This run uses the IHP SG13G2 PDK with a modified .lib file. The gates' delay, capacitance and power values were changed, so the results differ from those of the original IHP SG13G2. The other PDK files (.lef, .gds, wire RC) are unchanged.

==> config.mk <==
export PLATFORM = ihp-sg13g2
export DESIGN_NAME = eh2_dccm_req_seq
export DESIGN_NICKNAME = d
export VERILOG_FILES = /design/src/rtl/eh2_dccm_req_seq.sv
export SDC_FILE = /design/constraint.sdc
export NUM_CORES = 1
export LEC_CHECK = 0
export BUFFER_PORTS_ARGS = -buffer_cell sg13g2_buf_2
export CAP_MARGIN = 20
export CORE_ASPECT_RATIO = 1.25
export CORE_MARGIN = 20
export CORE_UTILIZATION = 30
export CTS_CLUSTER_SIZE = 8
export DETAILED_ROUTE_END_ITERATION = 16
export GPL_ROUTABILITY_DRIVEN = 0
export LIB_FILES = /design/modified/sg13g2_stdcell_typ_1p20V_25C.lib
export SLEW_MARGIN = 20
export SYNTH_ARGS = -nofsm -noshare
export SYNTH_HDL_FRONTEND = slang
export SYNTH_SLANG_ARGS = --single-unit
==> constraint.sdc <==
create_clock -name i_clk -period 2.8 [get_ports i_clk]
set_clock_uncertainty 0.05 [all_clocks]
set_input_delay 0.14 -clock i_clk [delete_from_list [all_inputs] [get_ports i_clk]]
set_output_delay 0.14 -clock i_clk [all_outputs]
set_load 0.02 [all_outputs]
==> src/rtl/eh2_dccm_req_seq.sv <==
// ---------------------------------------------------------------------------
// eh2_dccm_req_seq
//
// Sequences one load/store client onto the DCCM array port. Full-word stores
// are written directly. Partial stores do a read-modify-write. Loads return
// SECDED-corrected data with error flags. The array has a fixed 1-cycle read
// latency.
//
// Optional feature macro: EH2_DCCM_CORR_WB_EN. When it is defined, a load that
// hits a correctable error writes the corrected word back (CORR state).
//
// Ports:
//   i_clk, i_rst            clock, synchronous active-high reset
//   i_req_valid/o_req_ready request handshake (ready only in IDLE)
//   i_req_write             1 = store, 0 = load
//   i_req_addr              byte address, bits [1:0] ignored
//   i_req_wdata, i_req_be   store data and byte enables
//   i_ecc_disable           bypass ECC check/correction
//   o_rsp_valid             load response pulse
//   o_rsp_rdata             load data (corrected)
//   o_rsp_sb_err            single-bit error corrected
//   o_rsp_db_err            uncorrectable error
//   o_rmw_err               partial store aborted on an uncorrectable error
//   o_dccm_wren/o_dccm_rden array write/read enables
//   o_dccm_wr_addr/rd_addr  array addresses
//   o_dccm_wr_data          array write data {ecc[6:0], data[31:0]}
//   i_dccm_rd_data          array read data, valid the cycle after rden
// ---------------------------------------------------------------------------
module eh2_dccm_req_seq #(
    parameter int DCCM_BITS        = 16,
    parameter int DCCM_FDATA_WIDTH = 39
) (
    input  logic                        i_clk,
    input  logic                        i_rst,
    input  logic                        i_req_valid,
    output logic                        o_req_ready,
    input  logic                        i_req_write,
    input  logic [DCCM_BITS-1:0]        i_req_addr,
    input  logic [31:0]                 i_req_wdata,
    input  logic [3:0]                  i_req_be,
    input  logic                        i_ecc_disable,
    output logic                        o_rsp_valid,
    output logic [31:0]                 o_rsp_rdata,
    output logic                        o_rsp_sb_err,
    output logic                        o_rsp_db_err,
    output logic                        o_rmw_err,
    output logic                        o_dccm_wren,
    output logic                        o_dccm_rden,
    output logic [DCCM_BITS-1:0]        o_dccm_wr_addr,
    output logic [DCCM_BITS-1:0]        o_dccm_rd_addr,
    output logic [DCCM_FDATA_WIDTH-1:0] o_dccm_wr_data,
    input  logic [DCCM_FDATA_WIDTH-1:0] i_dccm_rd_data
);

    typedef enum logic [2:0] {
        S_IDLE,
        S_WR,
        S_RD,
        S_CHK,
        S_MERGE
`ifdef EH2_DCCM_CORR_WB_EN
        , S_CORR
`endif
    } t_state;

    // Hamming check bits: data bits occupy codeword positions 3..38 that are
    // not powers of two; the check value is the XOR of the positions of all
    // set data bits.
    function automatic logic [5:0] f_hamming(input logic [31:0] d);
        logic [31:0] v;
        logic [5:0]  h;
        v = d;
        h = '0;
        for (int p = 3; p < 39; p++) begin
            if ((p & (p - 1)) != 0) begin
                if (v[0]) h = h ^ p[5:0];
                v = v >> 1;
            end
        end
        return h;
    endfunction

    // Stored word: {overall parity, hamming[5:0], data[31:0]}.
    function automatic logic [DCCM_FDATA_WIDTH-1:0] f_encode(input logic [31:0] d);
        logic [5:0] h;
        h = f_hamming(d);
        return {^{h, d}, h, d};
    endfunction

    t_state                      r_state;
    t_state                      w_state_d;
    logic [DCCM_BITS-1:0]        r_addr;
    logic [31:0]                 r_wdata;
    logic [3:0]                  r_be;
    logic                        r_rmw;
    logic [31:0]                 r_old;
    logic [DCCM_FDATA_WIDTH-1:0] r_wr_word;
    logic                        r_rsp_valid;
    logic [31:0]                 r_rsp_rdata;
    logic                        r_rsp_sb_err;
    logic                        r_rsp_db_err;
    logic                        r_rmw_err;

    logic                        w_wren;
    logic                        w_rden;
    logic [31:0]                 w_raw;
    logic [5:0]                  w_syndrome;
    logic                        w_parity_odd;
    logic [31:0]                 w_flip;
    logic [31:0]                 w_bit;
    logic [31:0]                 w_corr;
    logic                        w_sb;
    logic                        w_db;
    logic [31:0]                 w_be_mask;
    logic [31:0]                 w_merged;

    // SECDED decode of the array read data.
    assign w_raw        = i_dccm_rd_data[31:0];
    assign w_syndrome   = i_dccm_rd_data[37:32] ^ f_hamming(w_raw);
    assign w_parity_odd = ^i_dccm_rd_data;

    // The syndrome names the codeword position in error; map it back to a
    // data bit. Check-bit positions never match, so they leave data intact.
    always_comb begin
        w_flip = '0;
        w_bit  = 32'h1;
        for (int p = 3; p < 39; p++) begin
            if ((p & (p - 1)) != 0) begin
                if (p[5:0] == w_syndrome) w_flip = w_flip | w_bit;
                w_bit = w_bit << 1;
            end
        end
    end

    assign w_sb   = !i_ecc_disable && w_parity_odd;
    assign w_db   = !i_ecc_disable && !w_parity_odd && (w_syndrome != 6'd0);
    assign w_corr = w_sb ? (w_raw ^ w_flip) : w_raw;

    assign w_be_mask = {{8{r_be[3]}}, {8{r_be[2]}}, {8{r_be[1]}}, {8{r_be[0]}}};
    assign w_merged  = (r_wdata & w_be_mask) | (r_old & ~w_be_mask);

    always_comb begin
        w_state_d = r_state;
        w_wren    = 1'b0;
        w_rden    = 1'b0;
        case (r_state)
            S_IDLE: begin
                if (i_req_valid) begin
                    w_state_d = (i_req_write && (i_req_be == 4'hF)) ? S_WR : S_RD;
                end
            end
            S_WR: begin
                w_wren    = 1'b1;
                w_state_d = S_IDLE;
            end
            S_RD: begin
                w_rden    = 1'b1;
                w_state_d = S_CHK;
            end
            S_CHK: begin
                if (r_rmw) begin
                    w_state_d = w_db ? S_IDLE : S_MERGE;
                end else begin
`ifdef EH2_DCCM_CORR_WB_EN
                    w_state_d = w_sb ? S_CORR : S_IDLE;
`else
                    w_state_d = S_IDLE;
`endif
                end
            end
            S_MERGE: w_state_d = S_WR;
`ifdef EH2_DCCM_CORR_WB_EN
            S_CORR: begin
                w_wren    = 1'b1;
                w_state_d = S_IDLE;
            end
`endif
            default: w_state_d = S_IDLE;
        endcase
    end

    always_ff @(posedge i_clk) begin
        if (i_rst) begin
            r_state      <= S_IDLE;
            r_addr       <= '0;
            r_wdata      <= '0;
            r_be         <= '0;
            r_rmw        <= 1'b0;
            r_old        <= '0;
            r_wr_word    <= '0;
            r_rsp_valid  <= 1'b0;
            r_rsp_rdata  <= '0;
            r_rsp_sb_err <= 1'b0;
            r_rsp_db_err <= 1'b0;
            r_rmw_err    <= 1'b0;
        end else begin
            r_state     <= w_state_d;
            r_rsp_valid <= 1'b0;
            r_rmw_err   <= 1'b0;
            case (r_state)
                S_IDLE: begin
                    if (i_req_valid) begin
                        r_addr    <= i_req_addr & ~DCCM_BITS'(3);
                        r_wdata   <= i_req_wdata;
                        r_be      <= i_req_be;
                        r_rmw     <= i_req_write && (i_req_be != 4'hF);
                        r_wr_word <= f_encode(i_req_wdata);
                    end
                end
                S_CHK: begin
                    if (!r_rmw) begin
                        r_rsp_valid  <= 1'b1;
                        r_rsp_rdata  <= w_corr;
                        r_rsp_sb_err <= w_sb;
                        r_rsp_db_err <= w_db;
`ifdef EH2_DCCM_CORR_WB_EN
                        r_wr_word    <= f_encode(w_corr);
`endif
                    end else if (w_db) begin
                        r_rmw_err <= 1'b1;
                    end else begin
                        r_old <= w_corr;
                    end
                end
                S_MERGE: r_wr_word <= f_encode(w_merged);
                default: ;
            endcase
        end
    end

    // Handshake and array strobes are forced low while reset is asserted.
    assign o_req_ready    = !i_rst && (r_state == S_IDLE);
    assign o_dccm_wren    = !i_rst && w_wren;
    assign o_dccm_rden    = !i_rst && w_rden;
    assign o_dccm_wr_addr = r_addr;
    assign o_dccm_rd_addr = r_addr;
    assign o_dccm_wr_data = r_wr_word;
    assign o_rsp_valid    = r_rsp_valid;
    assign o_rsp_rdata    = r_rsp_rdata;
    assign o_rsp_sb_err   = r_rsp_sb_err;
    assign o_rsp_db_err   = r_rsp_db_err;
    assign o_rmw_err      = r_rmw_err;

endmodule

==> ihp-sg13g2_excerpts/config.mk <==
# Some lines of ihp-sg13g2/config.mk
# A value set with ?= is a default, which the design's own settings replace.
export DONT_USE_CELLS += \
sg13g2_lgcp_1 \
sg13g2_sighold \
sg13g2_slgcp_1 \
sg13g2_dfrbp_2
export MIN_ROUTING_LAYER    ?= Metal2
export MAX_ROUTING_LAYER    ?= Metal5
==> ihp-sg13g2_excerpts/tech.lef <==
# Some lines of ihp-sg13g2/lef/sg13g2_tech.lef
LAYER Metal1
  TYPE ROUTING ;
  DIRECTION HORIZONTAL ;
  PITCH 0.42 ;
  WIDTH 0.16 ;
END Metal1
LAYER Metal2
  TYPE ROUTING ;
  DIRECTION VERTICAL ;
  PITCH 0.48 ;
  WIDTH 0.20 ;
END Metal2
LAYER Metal3
  TYPE ROUTING ;
  DIRECTION HORIZONTAL ;
  PITCH 0.42 ;
  WIDTH 0.20 ;
END Metal3
LAYER Metal4
  TYPE ROUTING ;
  DIRECTION VERTICAL ;
  PITCH 0.48 ;
  WIDTH 0.20 ;
END Metal4
LAYER Metal5
  TYPE ROUTING ;
  DIRECTION HORIZONTAL ;
  PITCH 0.42 ;
  WIDTH 0.20 ;
END Metal5
# Some lines of ihp-sg13g2/lef/sg13g2_stdcell.lef
SITE CoreSite
  CLASS CORE ;
  SIZE 0.48 BY 3.78 ;
END CoreSite
==> ihp-sg13g2_excerpts/setRC.tcl <==
# Some lines of ihp-sg13g2/setRC.tcl
# Resistance in kohm and capacitance in pF, per um of wire. Final timing uses extracted values instead.
set_layer_rc -layer Metal2 -resistance 2.53519E-03 -capacitance 1.69121E-04
set_layer_rc -layer Metal3 -resistance 1.54329E-03 -capacitance 1.82832E-04
set_layer_rc -layer Metal4 -resistance 6.31424E-04 -capacitance 1.66454E-04
set_layer_rc -layer Metal5 -resistance 6.84051E-04 -capacitance 8.57431E-05
set_wire_rc -signal -resistance 2.07259E-03 -capacitance 1.73072E-04
set_wire_rc -clock -resistance 2.48603E-03 -capacitance 1.44812E-04
==> ihp-sg13g2_excerpts/modified/cells.lib <==
/* modified .lib (not the original values) */
/* Excerpt of the modified library that the flow read. Cells: for some kinds of gate, the type with
   the most instances after synthesis of the first run. It also covers part of the worst setup path
   after layout of the first run. Some of that path's arcs have their delay table, with only the
   index points near the path's slews and loads. Where several tables fit an arc's edges, the
   slowest sets its delay; tables that set no delay on this path are left out. The other tables are
   samples, cut to their first index points. Everything else is left out. */
/* /design/modified/sg13g2_stdcell_typ_1p20V_25C.lib (modified) */
library (sg13g2_stdcell_typ_1p20V_25C) {
  delay_model : table_lookup;
  capacitive_load_unit (1,pf);
  leakage_power_unit : "1pW";
  time_unit : "1ns";
  voltage_unit : "1V";
  input_threshold_pct_fall : 50;
  input_threshold_pct_rise : 50;
  nom_voltage : 1.2;
  output_threshold_pct_fall : 50;
  output_threshold_pct_rise : 50;
  slew_lower_threshold_pct_fall : 20;
  slew_lower_threshold_pct_rise : 20;
  slew_upper_threshold_pct_fall : 80;
  slew_upper_threshold_pct_rise : 80;
  power_lut_template (POWER_7x7ds1) {
    variable_1 : input_transition_time;
    variable_2 : total_output_net_capacitance;
  }
  lu_table_template (TIMING_DELAY_7x7ds1) {
    variable_1 : input_net_transition;
    variable_2 : total_output_net_capacitance;
  }
  power_lut_template (passive_POWER_7x1ds1) {
    variable_1 : input_transition_time;
  }
  cell (sg13g2_a21oi_1) {
    area : 9.072;
    cell_leakage_power : 120.201;
    pin (Y) {
      direction : "output";
      function : "!((A1*A2)+B1)";
      timing () {
        related_pin : "A1";
        timing_sense : negative_unate;
        timing_type : combinational;
        cell_rise (TIMING_DELAY_7x7ds1) {
          index_1 ("0.0186, 0.0966, 0.174");
          index_2 ("0.001, 0.0234, 0.039");
          values ( \
            "0.0586378, 0.223379, 0.33592", \
            "0.0908097, 0.263952, 0.377024", \
            "0.108421, 0.298065, 0.412575" \
          );
        }
      }
    }
    pin (A1) {
      direction : "input";
      capacitance : 0.00319476;
    }
    pin (A2) {
      direction : "input";
      capacitance : 0.00323246;
    }
    pin (B1) {
      direction : "input";
      capacitance : 0.00305099;
    }
  }
  cell (sg13g2_and2_1) {
    area : 9.072;
    cell_leakage_power : 75.6855;
    pin (X) {
      direction : "output";
      function : "(A*B)";
      timing () {
        related_pin : "A";
        timing_sense : positive_unate;
        timing_type : combinational;
        cell_rise (TIMING_DELAY_7x7ds1) {
          index_1 ("0.0186, 0.0966, 0.174");
          index_2 ("0.001, 0.0234, 0.039");
          values ( \
            "0.0709383, 0.144538, 0.1913", \
            "0.105381, 0.180022, 0.226703", \
            "0.127984, 0.203509, 0.250431" \
          );
        }
      }
    }
    pin (A) {
      direction : "input";
      capacitance : 0.00200862;
    }
    pin (B) {
      direction : "input";
      capacitance : 0.00200353;
    }
  }
  cell (sg13g2_buf_1) {
    area : 7.2576;
    cell_leakage_power : 100.388;
    pin (X) {
      direction : "output";
      function : "A";
    }
    pin (A) {
      direction : "input";
      capacitance : 0.00181071;
    }
  }
  cell (sg13g2_buf_2) {
    area : 9.072;
    pin (X) {
      direction : "output";
      function : "A";
      timing () {
        related_pin : "A";
        timing_sense : positive_unate;
        timing_type : combinational;
        cell_rise (TIMING_DELAY_7x7ds1) {
          index_1 ("0.174, 0.3294");
          index_2 ("0.001, 0.0468");
          values ( \
            "0.221338, 0.358007", \
            "0.287249, 0.431868" \
          );
        }
      }
    }
    pin (A) {
      direction : "input";
      capacitance : 0.00209541;
    }
  }
  cell (sg13g2_dfrbpq_1) {
    area : 48.9888;
    cell_leakage_power : 255.258;
    pin (Q) {
      direction : "output";
      function : "IQ";
    }
    pin (CLK) {
      direction : "input";
      capacitance : 0.0025758;
      internal_power () {
        rise_power (passive_POWER_7x1ds1) {
          index_1 ("0.0186, 0.0966");
          values ( \
            "0.00872697, 0.0084218" \
          );
        }
      }
    }
    pin (D) {
      direction : "input";
      capacitance : 0.00132025;
    }
    pin (RESET_B) {
      direction : "input";
      capacitance : 0.00473059;
    }
    ff (IQ,IQN) {
      clear : "RESET_B'";
      clocked_on : "CLK";
      next_state : "D";
    }
  }
  cell (sg13g2_dfrbpq_2) {
    area : 50.8032;
    pin (Q) {
      direction : "output";
      function : "IQ";
      timing () {
        related_pin : "CLK";
        timing_sense : non_unate;
        timing_type : rising_edge;
        cell_rise (TIMING_DELAY_7x7ds1) {
          index_1 ("0.0186, 0.0966");
          index_2 ("0.001, 0.0468, 0.078");
          values ( \
            "0.323234, 0.461743, 0.545812", \
            "0.395704, 0.534195, 0.6182" \
          );
        }
      }
    }
    pin (CLK) {
      direction : "input";
      capacitance : 0.00258453;
    }
    pin (D) {
      direction : "input";
      capacitance : 0.00132365;
    }
    pin (RESET_B) {
      direction : "input";
      capacitance : 0.00477157;
    }
    ff (IQ,IQN) {
      clear : "RESET_B'";
      clocked_on : "CLK";
      next_state : "D";
    }
  }
  cell (sg13g2_inv_1) {
    area : 5.4432;
    cell_leakage_power : 49.1425;
    pin (Y) {
      direction : "output";
      function : "!(A)";
      timing () {
        related_pin : "A";
        timing_sense : negative_unate;
        timing_type : combinational;
        cell_rise (TIMING_DELAY_7x7ds1) {
          index_1 ("0.0186, 0.0966");
          index_2 ("0.001, 0.0234");
          values ( \
            "0.0246776, 0.101876", \
            "0.0478001, 0.152855" \
          );
        }
      }
    }
    pin (A) {
      direction : "input";
      capacitance : 0.00260938;
    }
  }
  cell (sg13g2_mux2_1) {
    area : 18.144;
    cell_leakage_power : 160.12;
    pin (X) {
      direction : "output";
      function : "(!S*A0)+(S*A1)";
    }
    pin (A0) {
      direction : "input";
      capacitance : 0.00289177;
    }
    pin (A1) {
      direction : "input";
      capacitance : 0.00299999;
    }
    pin (S) {
      direction : "input";
      capacitance : 0.00525232;
    }
  }
  cell (sg13g2_mux2_2) {
    area : 19.9584;
    pin (X) {
      direction : "output";
      function : "(!S*A0)+(S*A1)";
      timing () {
        related_pin : "S";
        timing_sense : negative_unate;
        timing_type : combinational;
        when : "(A0 * !A1)";
        cell_fall (TIMING_DELAY_7x7ds1) {
          index_1 ("0.0186, 0.0966, 0.174");
          index_2 ("0.001, 0.0468, 0.078");
          values ( \
            "0.27993, 0.417469, 0.484032", \
            "0.338305, 0.476285, 0.542505", \
            "0.375592, 0.513233, 0.579745" \
          );
        }
      }
    }
    pin (A0) {
      direction : "input";
      capacitance : 0.00288296;
    }
    pin (A1) {
      direction : "input";
      capacitance : 0.00299028;
    }
    pin (S) {
      direction : "input";
      capacitance : 0.00524387;
    }
  }
  cell (sg13g2_nand2_1) {
    area : 7.2576;
    cell_leakage_power : 56.0595;
    pin (Y) {
      direction : "output";
      function : "!(A*B)";
      timing () {
        related_pin : "A";
        timing_sense : negative_unate;
        timing_type : combinational;
        cell_rise (TIMING_DELAY_7x7ds1) {
          index_1 ("0.0186, 0.0966, 0.174");
          index_2 ("0.001, 0.0234");
          values ( \
            "0.025217, 0.0964149", \
            "0.0485132, 0.143759", \
            "0.060139, 0.181272" \
          );
        }
      }
    }
    pin (A) {
      direction : "input";
      capacitance : 0.00314566;
    }
    pin (B) {
      direction : "input";
      capacitance : 0.00324615;
    }
  }
  cell (sg13g2_nor2_1) {
    area : 7.2576;
    cell_leakage_power : 48.9249;
    pin (Y) {
      direction : "output";
      function : "!(A+B)";
      timing () {
        related_pin : "A";
        timing_sense : negative_unate;
        timing_type : combinational;
        cell_rise (TIMING_DELAY_7x7ds1) {
          index_1 ("0.0186, 0.0966");
          index_2 ("0.001, 0.0234, 0.039");
          values ( \
            "0.0549517, 0.226521, 0.344132", \
            "0.0859499, 0.267292, 0.385299" \
          );
        }
      }
      internal_power () {
        related_pin : "B";
        rise_power (POWER_7x7ds1) {
          index_1 ("0.0186, 0.0966, 0.174");
          index_2 ("0.001, 0.0234, 0.039");
          values ( \
            "0.00221144, 0.00262507, 0.00262755", \
            "0.00212886, 0.0023743, 0.00240947", \
            "0.00228141, 0.00235241, 0.00237126" \
          );
        }
      }
    }
    pin (A) {
      direction : "input";
      capacitance : 0.00301027;
    }
    pin (B) {
      direction : "input";
      capacitance : 0.00288987;
    }
  }
  cell (sg13g2_o21ai_1) {
    area : 9.072;
    cell_leakage_power : 74.7176;
    pin (Y) {
      direction : "output";
      function : "!((A1+A2)*B1)";
      timing () {
        related_pin : "A2";
        timing_sense : negative_unate;
        timing_type : combinational;
        cell_rise (TIMING_DELAY_7x7ds1) {
          index_1 ("0.0186, 0.0966");
          index_2 ("0.001, 0.0234, 0.039");
          values ( \
            "0.100007, 0.369982, 0.553589", \
            "0.150305, 0.430906, 0.615114" \
          );
        }
      }
    }
    pin (A1) {
      direction : "input";
      capacitance : 0.00367499;
    }
    pin (A2) {
      direction : "input";
      capacitance : 0.00364125;
    }
    pin (B1) {
      direction : "input";
      capacitance : 0.0034985;
    }
  }
  cell (sg13g2_or2_1) {
    area : 9.072;
    cell_leakage_power : 59.7454;
    pin (X) {
      direction : "output";
      function : "(A+B)";
      timing () {
        related_pin : "A";
        timing_sense : positive_unate;
        timing_type : combinational;
        cell_rise (TIMING_DELAY_7x7ds1) {
          index_1 ("0.0186, 0.0966, 0.174");
          index_2 ("0.001, 0.0234");
          values ( \
            "0.0738404, 0.160267", \
            "0.122525, 0.209637", \
            "0.153921, 0.242172" \
          );
        }
      }
    }
    pin (A) {
      direction : "input";
      capacitance : 0.00291312;
    }
    pin (B) {
      direction : "input";
      capacitance : 0.0027106;
    }
  }
  cell (sg13g2_tiehi) {
    area : 7.2576;
    cell_leakage_power : 51.0982;
    pin (L_HI) {
      direction : "output";
      function : "1";
    }
  }
  cell (sg13g2_xnor2_1) {
    area : 14.5152;
    cell_leakage_power : 107.122;
    pin (Y) {
      direction : "output";
      function : "!(A^B)";
      timing () {
        related_pin : "A";
        timing_sense : positive_unate;
        timing_type : combinational;
        when : "B";
        cell_fall (TIMING_DELAY_7x7ds1) {
          index_1 ("0.0186, 0.0966, 0.174");
          index_2 ("0.001, 0.0234");
          values ( \
            "0.091839, 0.216656", \
            "0.137687, 0.262765", \
            "0.167924, 0.293619" \
          );
        }
      }
      timing () {
        related_pin : "B";
        timing_sense : positive_unate;
        timing_type : combinational;
        when : "A";
        cell_fall (TIMING_DELAY_7x7ds1) {
          index_1 ("0.0186, 0.0966, 0.174");
          index_2 ("0.001, 0.0234");
          values ( \
            "0.0928025, 0.210515", \
            "0.134106, 0.254931", \
            "0.160925, 0.283243" \
          );
        }
      }
      internal_power () {
        related_pin : "B";
        rise_power (POWER_7x7ds1) {
          index_1 ("0.0186, 0.0966, 0.174");
          index_2 ("0.001, 0.0234");
          values ( \
            "0.00668191, 0.00665414", \
            "0.00639867, 0.0065311", \
            "0.00640336, 0.00654281" \
          );
        }
      }
    }
    pin (A) {
      direction : "input";
      capacitance : 0.00624019;
    }
    pin (B) {
      direction : "input";
      capacitance : 0.00564802;
    }
  }
  cell (sg13g2_xor2_1) {
    area : 14.5152;
    pin (X) {
      direction : "output";
      function : "(A^B)";
      timing () {
        related_pin : "B";
        timing_sense : positive_unate;
        timing_type : combinational;
        when : "!A";
        cell_fall (TIMING_DELAY_7x7ds1) {
          index_1 ("0.0186, 0.0966, 0.174, 0.3294");
          index_2 ("0.001, 0.0234, 0.039");
          values ( \
            "0.104444, 0.18302, 0.228416", \
            "0.14471, 0.225149, 0.270934", \
            "0.172129, 0.254592, 0.300925", \
            "0.211001, 0.297489, 0.34391" \
          );
        }
      }
    }
    pin (A) {
      direction : "input";
      capacitance : 0.00637725;
    }
    pin (B) {
      direction : "input";
      capacitance : 0.00570053;
    }
  }
}
Results with the modified .lib:
[Word-level counts from Yosys, hierarchy flattened]
Cells that the tools add are included.
Word-level totals
  bits in registers: 161
  output and inout bits: 110
Operators by class
  bitwise operators: 102
  eq/ne operators: 39
  mux-type cells: 300
  reduce and logical (&&, ||, !) cells: 23
Operator list (count)
  6-bit two-way mux: 179
  5-bit two-way mux: 46
  3-bit NOT: 39
  5-bit by 6-bit equality test with 1-bit output, first input constant: 15
  4-bit two-way mux: 22
  39-bit case mux with 2 select lines: 1
  38-bit parity: 2
  32-bit bitwise AND: 2
  32-bit two-way mux: 2
  2-bit NOT: 32
  4-bit NOT: 15
  4-bit by 6-bit equality test with 1-bit output, first input constant: 7
  3-bit two-way mux: 13
  39-bit two-way mux: 1
  39-bit parity: 1
  6-bit equality test, first input constant: 6
  32-bit NOT: 1
  32-bit OR: 1
  32-bit bitwise XOR: 1
  31-bit two-way mux: 1
  30-bit two-way mux: 1
  29-bit two-way mux: 1
  28-bit two-way mux: 1
  27-bit two-way mux: 1
  other kinds (44): 73

[Depth between registers and ports, before layout]
Gate-level depths: netlist of the first run.
  depth after elaboration: 162
  mapped depth: 13
  gate-level depth less buffers: 10

[Worst setup path before layout of the first run]
Ideal clock, no wire load.
  path type: input-to-reg
  start: in i_dccm_rd_data[23]
  end: reg r_rsp_rdata[28], in the netlist o_rsp_rdata[28]
  data required time: 2.478 ns
  stages on the path: 12
  library setup time: 0.272 ns
  path slack: -0.216 ns
  arrival: 2.694 ns
  cells stage by stage: buf_2 xor2_1 xnor2_1 xnor2_1 xnor2_1 xnor2_1 xnor2_1 buf_8 nor4_1 xor2_1 nor2_1 nor3_1
Between the ends
  longest elaborated chain between the ends: 22
  elaborated cells on any way between the ends: 26
  those cells by class: 1 x eq/ne; 14 x mux; 9 x bitwise; 2 x reduce/logical
RTL lines
  start: declaration: RTL line 52  | input logic [DCCM_FDATA_WIDTH-1:0] i_dccm_rd_data
  5-bit two-way mux: RTL line 76  | if (v[0]) h = h ^ p[5:0];
  4-bit NOT (no line)
  5-bit two-way mux: RTL line 76
  5-bit NOT (no line)
  5-bit two-way mux: RTL line 76
  6-bit two-way mux (3 in a row): RTL line 76
  2-bit NOT (no line)
  6-bit two-way mux: RTL line 76
  [... 4 more ...]
  6-bit bitwise XOR: RTL line 119  | assign w_syndrome = i_dccm_rd_data[37:32] ^ f_hamming(w_raw);
  6-bit equality test: RTL line 129  | if (p[5:0] == w_syndrome) w_flip = w_flip | w_bit;
  29-bit two-way mux: RTL line 129
  30-bit two-way mux: RTL line 129
  31-bit two-way mux: RTL line 129
  32-bit two-way mux: RTL line 129
  32-bit bitwise XOR: RTL line 137  | assign w_corr = w_sb ? (w_raw ^ w_flip) : w_raw;
  32-bit two-way mux (*): RTL line 137
  end signal: assignment: RTL line 213  | r_rsp_rdata <= w_corr;
  end: declaration: RTL line 99  | logic [31:0] r_rsp_rdata;
Mark *: on every way between the ends. The rest lies on a longest branch, timed or not.
A chain may end at the register's enable or synchronous reset.

[Worst setup path after layout of the first run]
  start: reg r_be[2]
  end: reg r_wr_word[38], in the netlist o_dccm_wr_data[38]
Between the ends
  longest elaborated chain between the ends: 62
  elaborated cells on any way between the ends: 69
  those cells by class: 49 x mux; 19 x bitwise; 1 x reduce/logical
RTL lines
  start: declaration: RTL line 94  | logic [3:0] r_be;
  start signal: assignment: RTL line 205  | r_be <= i_req_be;
  32-bit NOT: RTL line 140  | assign w_merged = (r_wdata & w_be_mask) | (r_old & ~w_be_mask);
  32-bit bitwise AND: RTL line 140
  32-bit OR (*): RTL line 140
  5-bit two-way mux: RTL line 76
  6-bit two-way mux: RTL line 200  | case (r_state)
  6-bit two-way mux: RTL line 183  | if (i_rst) begin
  4-bit NOT (no line)
  5-bit two-way mux: RTL line 76
  [... 46 more ...]
  6-bit two-way mux: RTL line 76
  6-bit two-way mux: RTL line 200
  6-bit two-way mux: RTL line 183
  6-bit two-way mux: RTL line 76
  6-bit two-way mux: RTL line 200
  6-bit two-way mux: RTL line 183
  38-bit parity (*): RTL line 87  | return {^{h, d}, h, d};
  39-bit case mux with 2 select lines (*): RTL line 200
  end signal: assignment: RTL line 207  | r_wr_word <= f_encode(i_req_wdata);
  end signal: assignment: RTL line 225  | S_MERGE: r_wr_word <= f_encode(w_merged);
  end: declaration: RTL line 97  | logic [DCCM_FDATA_WIDTH-1:0] r_wr_word;
Mark *: on every way between the ends. The rest lies on a longest branch, timed or not. The select of a mux whose other input is x is not followed.

[The excerpt's cells in the synthesized netlist of the first run]
Cells by type
  nor2_1: count 217, area 1574.9 um^2
  xnor2_1: count 182, area 2641.8 um^2
  dfrbpq_1: count 161, area 7887.2 um^2
  nand2_1: count 117, area 849.1 um^2
  buf_1: count 112, area 812.9 um^2
  a21oi_1: count 96, area 870.9 um^2
  xor2_1: count 63, area 914.5 um^2
  mux2_1: count 33, area 598.8 um^2
  o21ai_1: count 8, area 72.6 um^2
  or2_1: count 5, area 45.4 um^2
  buf_2: count 4, area 36.3 um^2
  inv_1: count 3, area 16.3 um^2
  and2_1: count 2, area 18.1 um^2
  tiehi: count 1, area 7.3 um^2
  other types (17): count 209, area 2462.1 um^2
  total: count 1213, area 18808.0 um^2

[Worst setup path after layout of the first run, arc by arc]
Loads are pin plus wire capacitance. Wire resistance can move a delay away from a plain table lookup.
Launch
  path type: reg-to-reg
  clock arrival at the launching flip-flop: 0.7355 ns
Arcs
  dfrbpq_2: pins CLK to Q, edges rise to rise, input wire delay 0.0000 ns, slew at the input 0.0499 ns, fanout 6, output load 0.0435 pF, arc delay 0.4793 ns
  buf_2: pins A to X, edges rise to rise, input wire delay 0.0026 ns, slew at the input 0.1893 ns, fanout 2, output load 0.0094 pF, arc delay 0.2530 ns
  mux2_2: pins S to X, edges rise to fall, input wire delay 0.0000 ns, slew at the input 0.0705 ns, fanout 3, output load 0.0194 pF, arc delay 0.3740 ns
  xor2_1: pins B to X, edges fall to fall, input wire delay 0.0003 ns, slew at the input 0.1049 ns, fanout 1, output load 0.0062 pF, arc delay 0.1664 ns
  xnor2_1: pins B to Y, edges fall to fall, input wire delay 0.0000 ns, slew at the input 0.0878 ns, fanout 1, output load 0.0067 pF, arc delay 0.1601 ns
  xnor2_1: pins B to Y, edges fall to fall, input wire delay 0.0001 ns, slew at the input 0.0856 ns, fanout 1, output load 0.0113 pF, arc delay 0.1837 ns
  xnor2_1: pins B to Y, edges fall to fall, input wire delay 0.0002 ns, slew at the input 0.1315 ns, fanout 1, output load 0.0066 pF, arc delay 0.1766 ns
  xnor2_1: pins B to Y, edges fall to fall, input wire delay 0.0001 ns, slew at the input 0.0886 ns, fanout 2, output load 0.0127 pF, arc delay 0.1927 ns
  xnor2_1: pins A to Y, edges fall to fall, input wire delay 0.0001 ns, slew at the input 0.1409 ns, fanout 1, output load 0.0069 pF, arc delay 0.1880 ns
  xnor2_1: pins A to Y, edges fall to fall, input wire delay 0.0000 ns, slew at the input 0.0952 ns, fanout 1, output load 0.0080 pF, arc delay 0.1762 ns
  o21ai_1: pins A2 to Y, edges fall to rise, input wire delay 0.0001 ns, slew at the input 0.0965 ns, fanout 1, output load 0.0015 pF, arc delay 0.1564 ns
End of the path
  arrival: 3.2453 ns
  data required time: 3.2166 ns
  path slack: -0.0286 ns

Results with the modified .lib:
==> results by group, run 1 <==
Outcome
  – Run status: complete, but fails checks
  – Failing checks: max-fanout violations, negative setup slack

Power
  – Sw frac: 28.73%
  – Logic pwr share: 28.4%
  – Clk pwr share: 34.3%
  – Lkg Pwr: 2065 nW
  – Flop pwr share: 37.3%
  – Worst VDD drop: 13040 µV
  – Pint: 4.990 mW
  – Total Power: 7.005 mW
  – Switching pwr: 2.012 mW
  – Pwr dens: 276.4 nW/µm²

Setup path
  – Crit start category: register
  – Worst EP arrival: 3250 ps
  – Crit-path max FO: 6
  – Critical Path RT: 3220 ps
  – Crit Path Category: register to register
  – Crit path launch: r_be[2]
  – FF-to-FF setup slack: -30 ps
  – Reg-to-reg startpoint: r_be[2]
  – CP Capture Type: register

GRT
  – Vias in the first global route: 9979
  – Largest net degree at the start of global routing: 17
  – First-pass GRT wire length: 72150 µm
  – GRT Util Overall: 7.562%
  – Initial antenna violation count: 0
  – Total congestion overflow: 0

STA
  – Hold Vio Cnt, Final: 0
  – Final worst path period share: 101.0%
  – Final worst path period need: 2829 ps
  – Final Max Tran Viols: 0
  – Final setup fails: 3
  – RSZ-0062 raised after global routing: yes
  – Slew of the pin with the lowest slew margin: 477.9 ps
  – Achievable frequency: 0.3535 GHz
  – Final worst setup slack: -28.65 ps
  – Worst relative slew slack: 80.94%
  – Max-fanout violation count: 1

Logic synthesis
  – Yosys cell types: 31
  – Area leader, netlist: dfrbpq_1
  – Post-synthesis xor/xnor area fraction: 18.91%
  – Count leader, synth: nor2_1
  – Top-area cell type share of the netlist area: 41.94%
  – Largest family of logic cells by synthesized area: simple AND/OR/NAND/NOR gates
  – Synth Cell Area: 18810 µm²
  – Synth Warn #: 1
  – Avg Synthesized Cell Area: 15.51 µm²
  – Simple logic cell fraction of the synthesized area: 24.41%
  – Commonest cells post-synth: nor2_1 (217), xnor2_1 (182), dfrbpq_1 (161), nand2_1 (117), buf_1 (112)
  – Top_reg_cell synth: dfrbpq_1
  – Compound-Gate Fraction of Synth Area: 5.151%
  – Top cells by area, synth: dfrbpq_1 (42%), xnor2_1 (14%), nor2_1 (8.4%)
  – Multiplexer share of the synthesized area: 3.183%
  – Synthesized flop and latch total: 161
  – Synthesized instance count: 1213
  – Sequential fraction of the synthesis area: 41.94%

Drt
  – Detail Route Antenna Nets: 0
  – Vias: 9577
  – Routed wire length per instance: 26.99 µm
  – First DRT Iteration DRCs: 547
  – Vias per cell: 5.315
  – Metal3 wire length: 21110 µm
  – Metal4 routed WL: 944 µm
  – Drt drc: 0
  – DRT Metal2 WL: 26590 µm
  – Pre-antenna DRT Iters: 5
  – Final WL: 48640 µm

Clocking
  – Worst-Skew Late Latency: 750 ps
  – CTS tree: built
  – Register clock-pin slew on the reported worst setup and hold paths: 50 ps
  – Clk buf depth: 3
  – Clock sink count: 161
  – Clock root cell: buf_8
  – H-tree levels: 5
  – CTS Buf Count: 49

Floorplanning
  – Row count: 73
  – Num tapcells: 0
  – Core Region: 61720 µm²
  – Die Span X: 264.0 µm
  – Io pins: 206
  – Die Span Y: 319.9 µm
  – Die area: 84450 µm²
  – Initial core utilization: 30.47%

Cells and area
  – # fillers: 3886
  – Nets@finish: 1899
  – Share of post-route cells with drive strength above 1: 21.09%
  – Register area: 7894 µm²
  – Non-filler cells, final: 1802
  – Antenna diodes: 0
  – Area of the multi-input gates: 10030 µm²
  – P&R area growth vs syn: 34.72%

Worst hold path
  – Worst Hold Launch: i_dccm_rd_data[0]
  – Hold Crit Class: input pin to register

Place
  – Hpwl dp: 40530 µm
  – Pre-CTS setup slack: -552.9 ps
  – Port Buffers: 199
  – Placed Cells: 1685

Job
  – Max-cap violations: 0
registers in the layout, summed over array words and instances (netlist names):
| register | cells |
|---|---|
| o_dccm_rd_addr | 14 |
| o_dccm_wr_data | 39 |
| o_rmw_err | 1 |
| o_rsp_db_err | 1 |
| o_rsp_rdata | 32 |
| o_rsp_sb_err | 1 |
| o_rsp_valid | 1 |
| r_be | 4 |
| r_old | 32 |
| r_rmw | 1 |
| r_state | 3 |
| r_wdata | 32 |
routing by layer:
metal   part of all wire [%]  track usage (%)
Metal2                    55            19.36
Metal3                    43            11.66
Metal4                   1.9                0
Metal5                     0                0
cell type report:
cell class / count / area share [%]
Clock buffer: 49 / 5.936
Clock inverter: 1 / 0.02148
Inverter: 3 / 0.06445
Multi-Input combinational cell: 918 / 39.57
Sequential cell: 161 / 31.16
Tie cell: 165 / 4.726
Timing Repair Buffer: 505 / 18.52
power by group through the flow:
stage / registers (mW) / clock network [mW] / logic, mW
2_1_floorplan: 2.68 / 0 / 1.38
3_3_place_gp: 2.65 / 0 / 1.86
3_5_place_dp: 2.65 / 0 / 1.90
4_1_cts: 2.62 / 2.44 / 1.97
5_1_grt: 2.62 / 2.55 / 2.17
6_report: 2.61 / 2.40 / 1.99
worst max-delay path, stage by stage, from the launching register on:
cell	delay [ps]
dfrbpq_2	480
buf_2	250
mux2_2	370
xor2_1	170
xnor2_1	160
xnor2_1	180
xnor2_1	180
xnor2_1	190
xnor2_1	190
xnor2_1	180
o21ai_1	160
layout by cell type, fill, tap and decap left out, types with 5 or more instances in the layout:
cell type      netlist  final
buf_16               3     16
nor2_1             217    216
nor2b_1              6      6
buf_2                4    229
mux2_1              33     30
xor2_1              63     63
a21oi_1             96     95
nor4_1              28      6
nor4_2               0     22
o21ai_1              8      8
dfrbpq_1           161    157
nand2b_1             5      5
dlygate4sd3_1        0     64
or2_1                5      5
tiehi                1    161
nand4_1              9      9
nor3_1              80     72
buf_8                5     35
nor2_2              31     32
nand2_1            117    117
xnor2_1            182    182
buf_1              112    210
nor3_2              29     37
worst paths after layout:
check                                           to  depth (start not counted)
worst max register to register  o_dccm_wr_data[38]                         10
worst max-delay path            o_dccm_wr_data[38]                         10
worst min-delay path                      r_old[0]                          5
worst min register to register         r_wdata[12]                          2
cell families after synthesis:
kind of cell | after synthesis
compound gates | 106
xor+xnor | 245
buf+inv | 132
flops | 161
mux | 33
other cells | 2
simple gates | 534
through the flow:
step | hold WS [ps] | util (%) | instance area, µm² | TNS (ps)
global placement | 380.0 | 36.75 | 22690 | -22850
global route | 10.00 | 41.05 | 25340 | -971.3
floorplan | 253.1 | - | 20350 | -4040
detailed placement | 381.2 | 36.75 | 22690 | -26790
finish | 40.16 | 41.05 | 25340 | -53.37
CTS | 0.9200 | 40.98 | 25290 | -88.80
repair_timing:
action	4_1_cts	5_1_grt
pin swaps	8	6
setup endpoints to repair	6	32
hold buffers	64	0
setup buffers	3	0
resized for setup	9	11
endpoints found under the hold margin	99	0
Note: power is estimated with default switching activity, not from simulation.
==> run 2, diff against run 1 <==
clock period = 2.6 ns   (was 2.8 ns; I/O delays follow)
Results with the modified .lib:
==> results by group, run 2 (synthesis results as in run 1) <==
Cells and area
  – # fillers: 3828 (-1.5%)
  – Max FFs per register: 39 (unchanged)
  – Nets@finish: 1949 (+2.6%)
  – Final instance area: 26360 µm² (+4.0%)
  – Antenna diodes: 0 (unchanged)
  – Leading cell type in the layout, fill and taps excluded: buf_2
  – Non-filler cells, final: 1852 (+2.8%)
  – Commonest cells after routing, fill and taps aside: buf_2 (237), buf_1 (227), nor2_1 (208), xnor2_1 (182), tiehi (161)
  – Share of post-route cells with drive strength above 1: 23.97% (+2.9 points)
  – P&R area growth vs syn: 40.16%

STA
  – Final worst path period share: 107.5% (+6.4 points)
  – Hold_ws: -0.4724 ps (-40.63 ps)
  – Final worst path period need: 2794 ps (-34.57 ps)
  – Hold Vio Cnt, Final: 1 (+1)
  – RSZ-0062 raised after global routing: yes
  – Achievable frequency: 0.3579 GHz (+1.2%)
  – Final worst setup slack: -194.1 ps (-165.4 ps)
  – Max-fanout violation count: 1 (unchanged)
  – Final setup fails: 9 (+6)
  – Worst relative slew slack: 77.93% (-3.0 points)
  – Final Max Tran Viols: 0 (unchanged)
  – Slew of the pin with the lowest slew margin: 553.4 ps (+75.42 ps)

Clocking
  – H-tree levels: 5 (unchanged)
  – Clock sink count: 161 (unchanged)
  – Clock root cell: buf_8
  – CTS tree: built
  – Register clock-pin slew on the reported worst setup and hold paths: 50 ps (about the same)
  – CTS Buf Count: 49 (unchanged)
  – Clk buf depth: 3 (unchanged)
  – Worst-Skew Late Latency: 740 ps (about the same)

Outcome
  – Failing checks: negative hold slack, max-fanout violations, negative setup slack
  – Run status: complete, but fails checks

GRT
  – Largest net degree at the start of global routing: 17 (unchanged)
  – Routing usage on Metal2: 19.36% (about the same)
  – Vias in the first global route: 10097 (+1.2%)
  – GR Layer Usage Metal3: 11.75% (+0.089 points)
  – GRT Util Overall: 7.612% (+0.050 points)
  – First-pass GRT wire length: 72710 µm (+0.78%)
  – Initial antenna violation count: 0 (unchanged)
  – Total congestion overflow: 0 (unchanged)
  – Metal4 usage: 0.1069% (+0.11 points)
  – Top Usage Layer GRT: Metal2

Floorplanning
  – Core Region: 61720 µm² (unchanged)
  – Num tapcells: 0 (unchanged)
  – Io pins: 206 (unchanged)
  – Die area: 84450 µm² (unchanged)
  – Die Span X: 264.0 µm (unchanged)
  – Die Span Y: 319.9 µm (unchanged)
  – Initial core utilization: 30.47% (unchanged)
  – Row count: 73 (unchanged)

Drt
  – Routed wire length per instance: 26.85 µm (-0.53%)
  – Vias: 9771 (+2.0%)
  – Final WL: 49720 µm (+2.2%)
  – Drt drc: 0 (unchanged)
  – Pre-antenna DRT Iters: 4 (-1)
  – First DRT Iteration DRCs: 363 (-34%)
  – Vias per cell: 5.276 (-0.73%)
  – Detail Route Antenna Nets: 0 (unchanged)

Place
  – Placed instance area: 22710 µm² (+0.12%)
  – Port Buffers: 199 (unchanged)
  – Placed Cells: 1685 (unchanged)
  – Hpwl dp: 40650 µm (+0.30%)

Power
  – Lkg Pwr: 2027 nW (-1.8%)
  – Logic pwr share: 32.2% (+3.8 points)
  – Pint: 5.672 mW (+14%)
  – Worst VDD drop: 8521 µV (-35%)
  – Switching pwr: 2.270 mW (+13%)
  – Clk pwr share: 32.3% (-2.0 points)
  – Flop pwr share: 35.5% (-1.8 points)
  – Sw frac: 28.57% (-0.16 points)
  – Pwr dens: 301.3 nW/µm² (+9.0%)
  – Total Power: 7.943 mW (+13%)

Setup path
  – Crit start category: register
  – CP Capture Type: register
  – Critical Path RT: 3010 ps (-210 ps)
  – Crit Path Category: register to register
  – Worst EP arrival: 3200 ps (-50 ps)
  – Crit-path max FO: 8 (+2)

Job
  – Max-cap violations: 0 (unchanged)

Worst hold path
  – Hold Crit Class: input pin to register
[run 2: per-stage QoR]
step                utilization, %  setup TNS (ps)  setup slack [ps]
floorplan                        -          -16330            -312.9
global placement             36.79          -38890            -693.9
detailed placement           36.80          -44760            -786.4
CTS                          41.20          -592.7            -161.7
global route                 42.71           -6548            -388.2
finish                       42.71          -773.7            -194.1
[run 2: path summary, 6_finish.rpt]
kind                 startpoint                 end  slack [ps]  depth (start not counted)
max                     r_be[2]  o_dccm_wr_data[38]        -190                          9
min          i_dccm_rd_data[17]     o_rsp_rdata[17]        -0.5                          5
max reg2reg             r_be[2]  o_dccm_wr_data[38]        -190                          9
min reg2reg         r_wdata[13]         r_wdata[13]         500                          2
[run 2: timing repair]
| item | in CTS | in global routing |
|---|---|---|
| hold buffers | 62 | 3 |
| endpoints found under the setup margin | 10 | 92 |
| endpoints found under the hold margin | 97 | 4 |
| setup buffers | 13 | 39 |
| resized for setup | 20 | 82 |
| pin swaps | 18 | 87 |
[run 2: per-layer routing]
layer / wire length [µm] / share of wire (%)
Metal5: 0 / 0
Metal4: 1166 / 2.3
Metal3: 21260 / 43
Metal2: 27300 / 55
[run 2: critical path, cell delays in order, from the launching register on]
cell and delay (ps):
dfrbpq_2 540, mux2_1 410, xnor2_1 240, xnor2_1 200, xnor2_1 170, xor2_1 210, xnor2_1 210, xnor2_1 180
xnor2_1 130, o21ai_1 160
[run 2: power groups by stage]
stage	combinational (mW)	clock (mW)	sequential [mW]
after floorplan	1.49	0	2.89
after global placement	1.95	0	2.86
after detailed placement	1.99	0	2.86
after CTS	2.08	2.60	2.82
after global routing	2.77	2.71	2.83
final	2.56	2.56	2.82
[run 2: cell type report]
cell class	instances	area (µm²)	share of cell area [%]
sequential	161	7894	29.95
clock inverter	1	5.443	0.02065
clock buffer	49	1504	5.706
tie	165	1198	4.543
inverter	3	16.33	0.06195
timing repair buffer	555	5516	20.92
multi-input combinational	918	10230	38.80
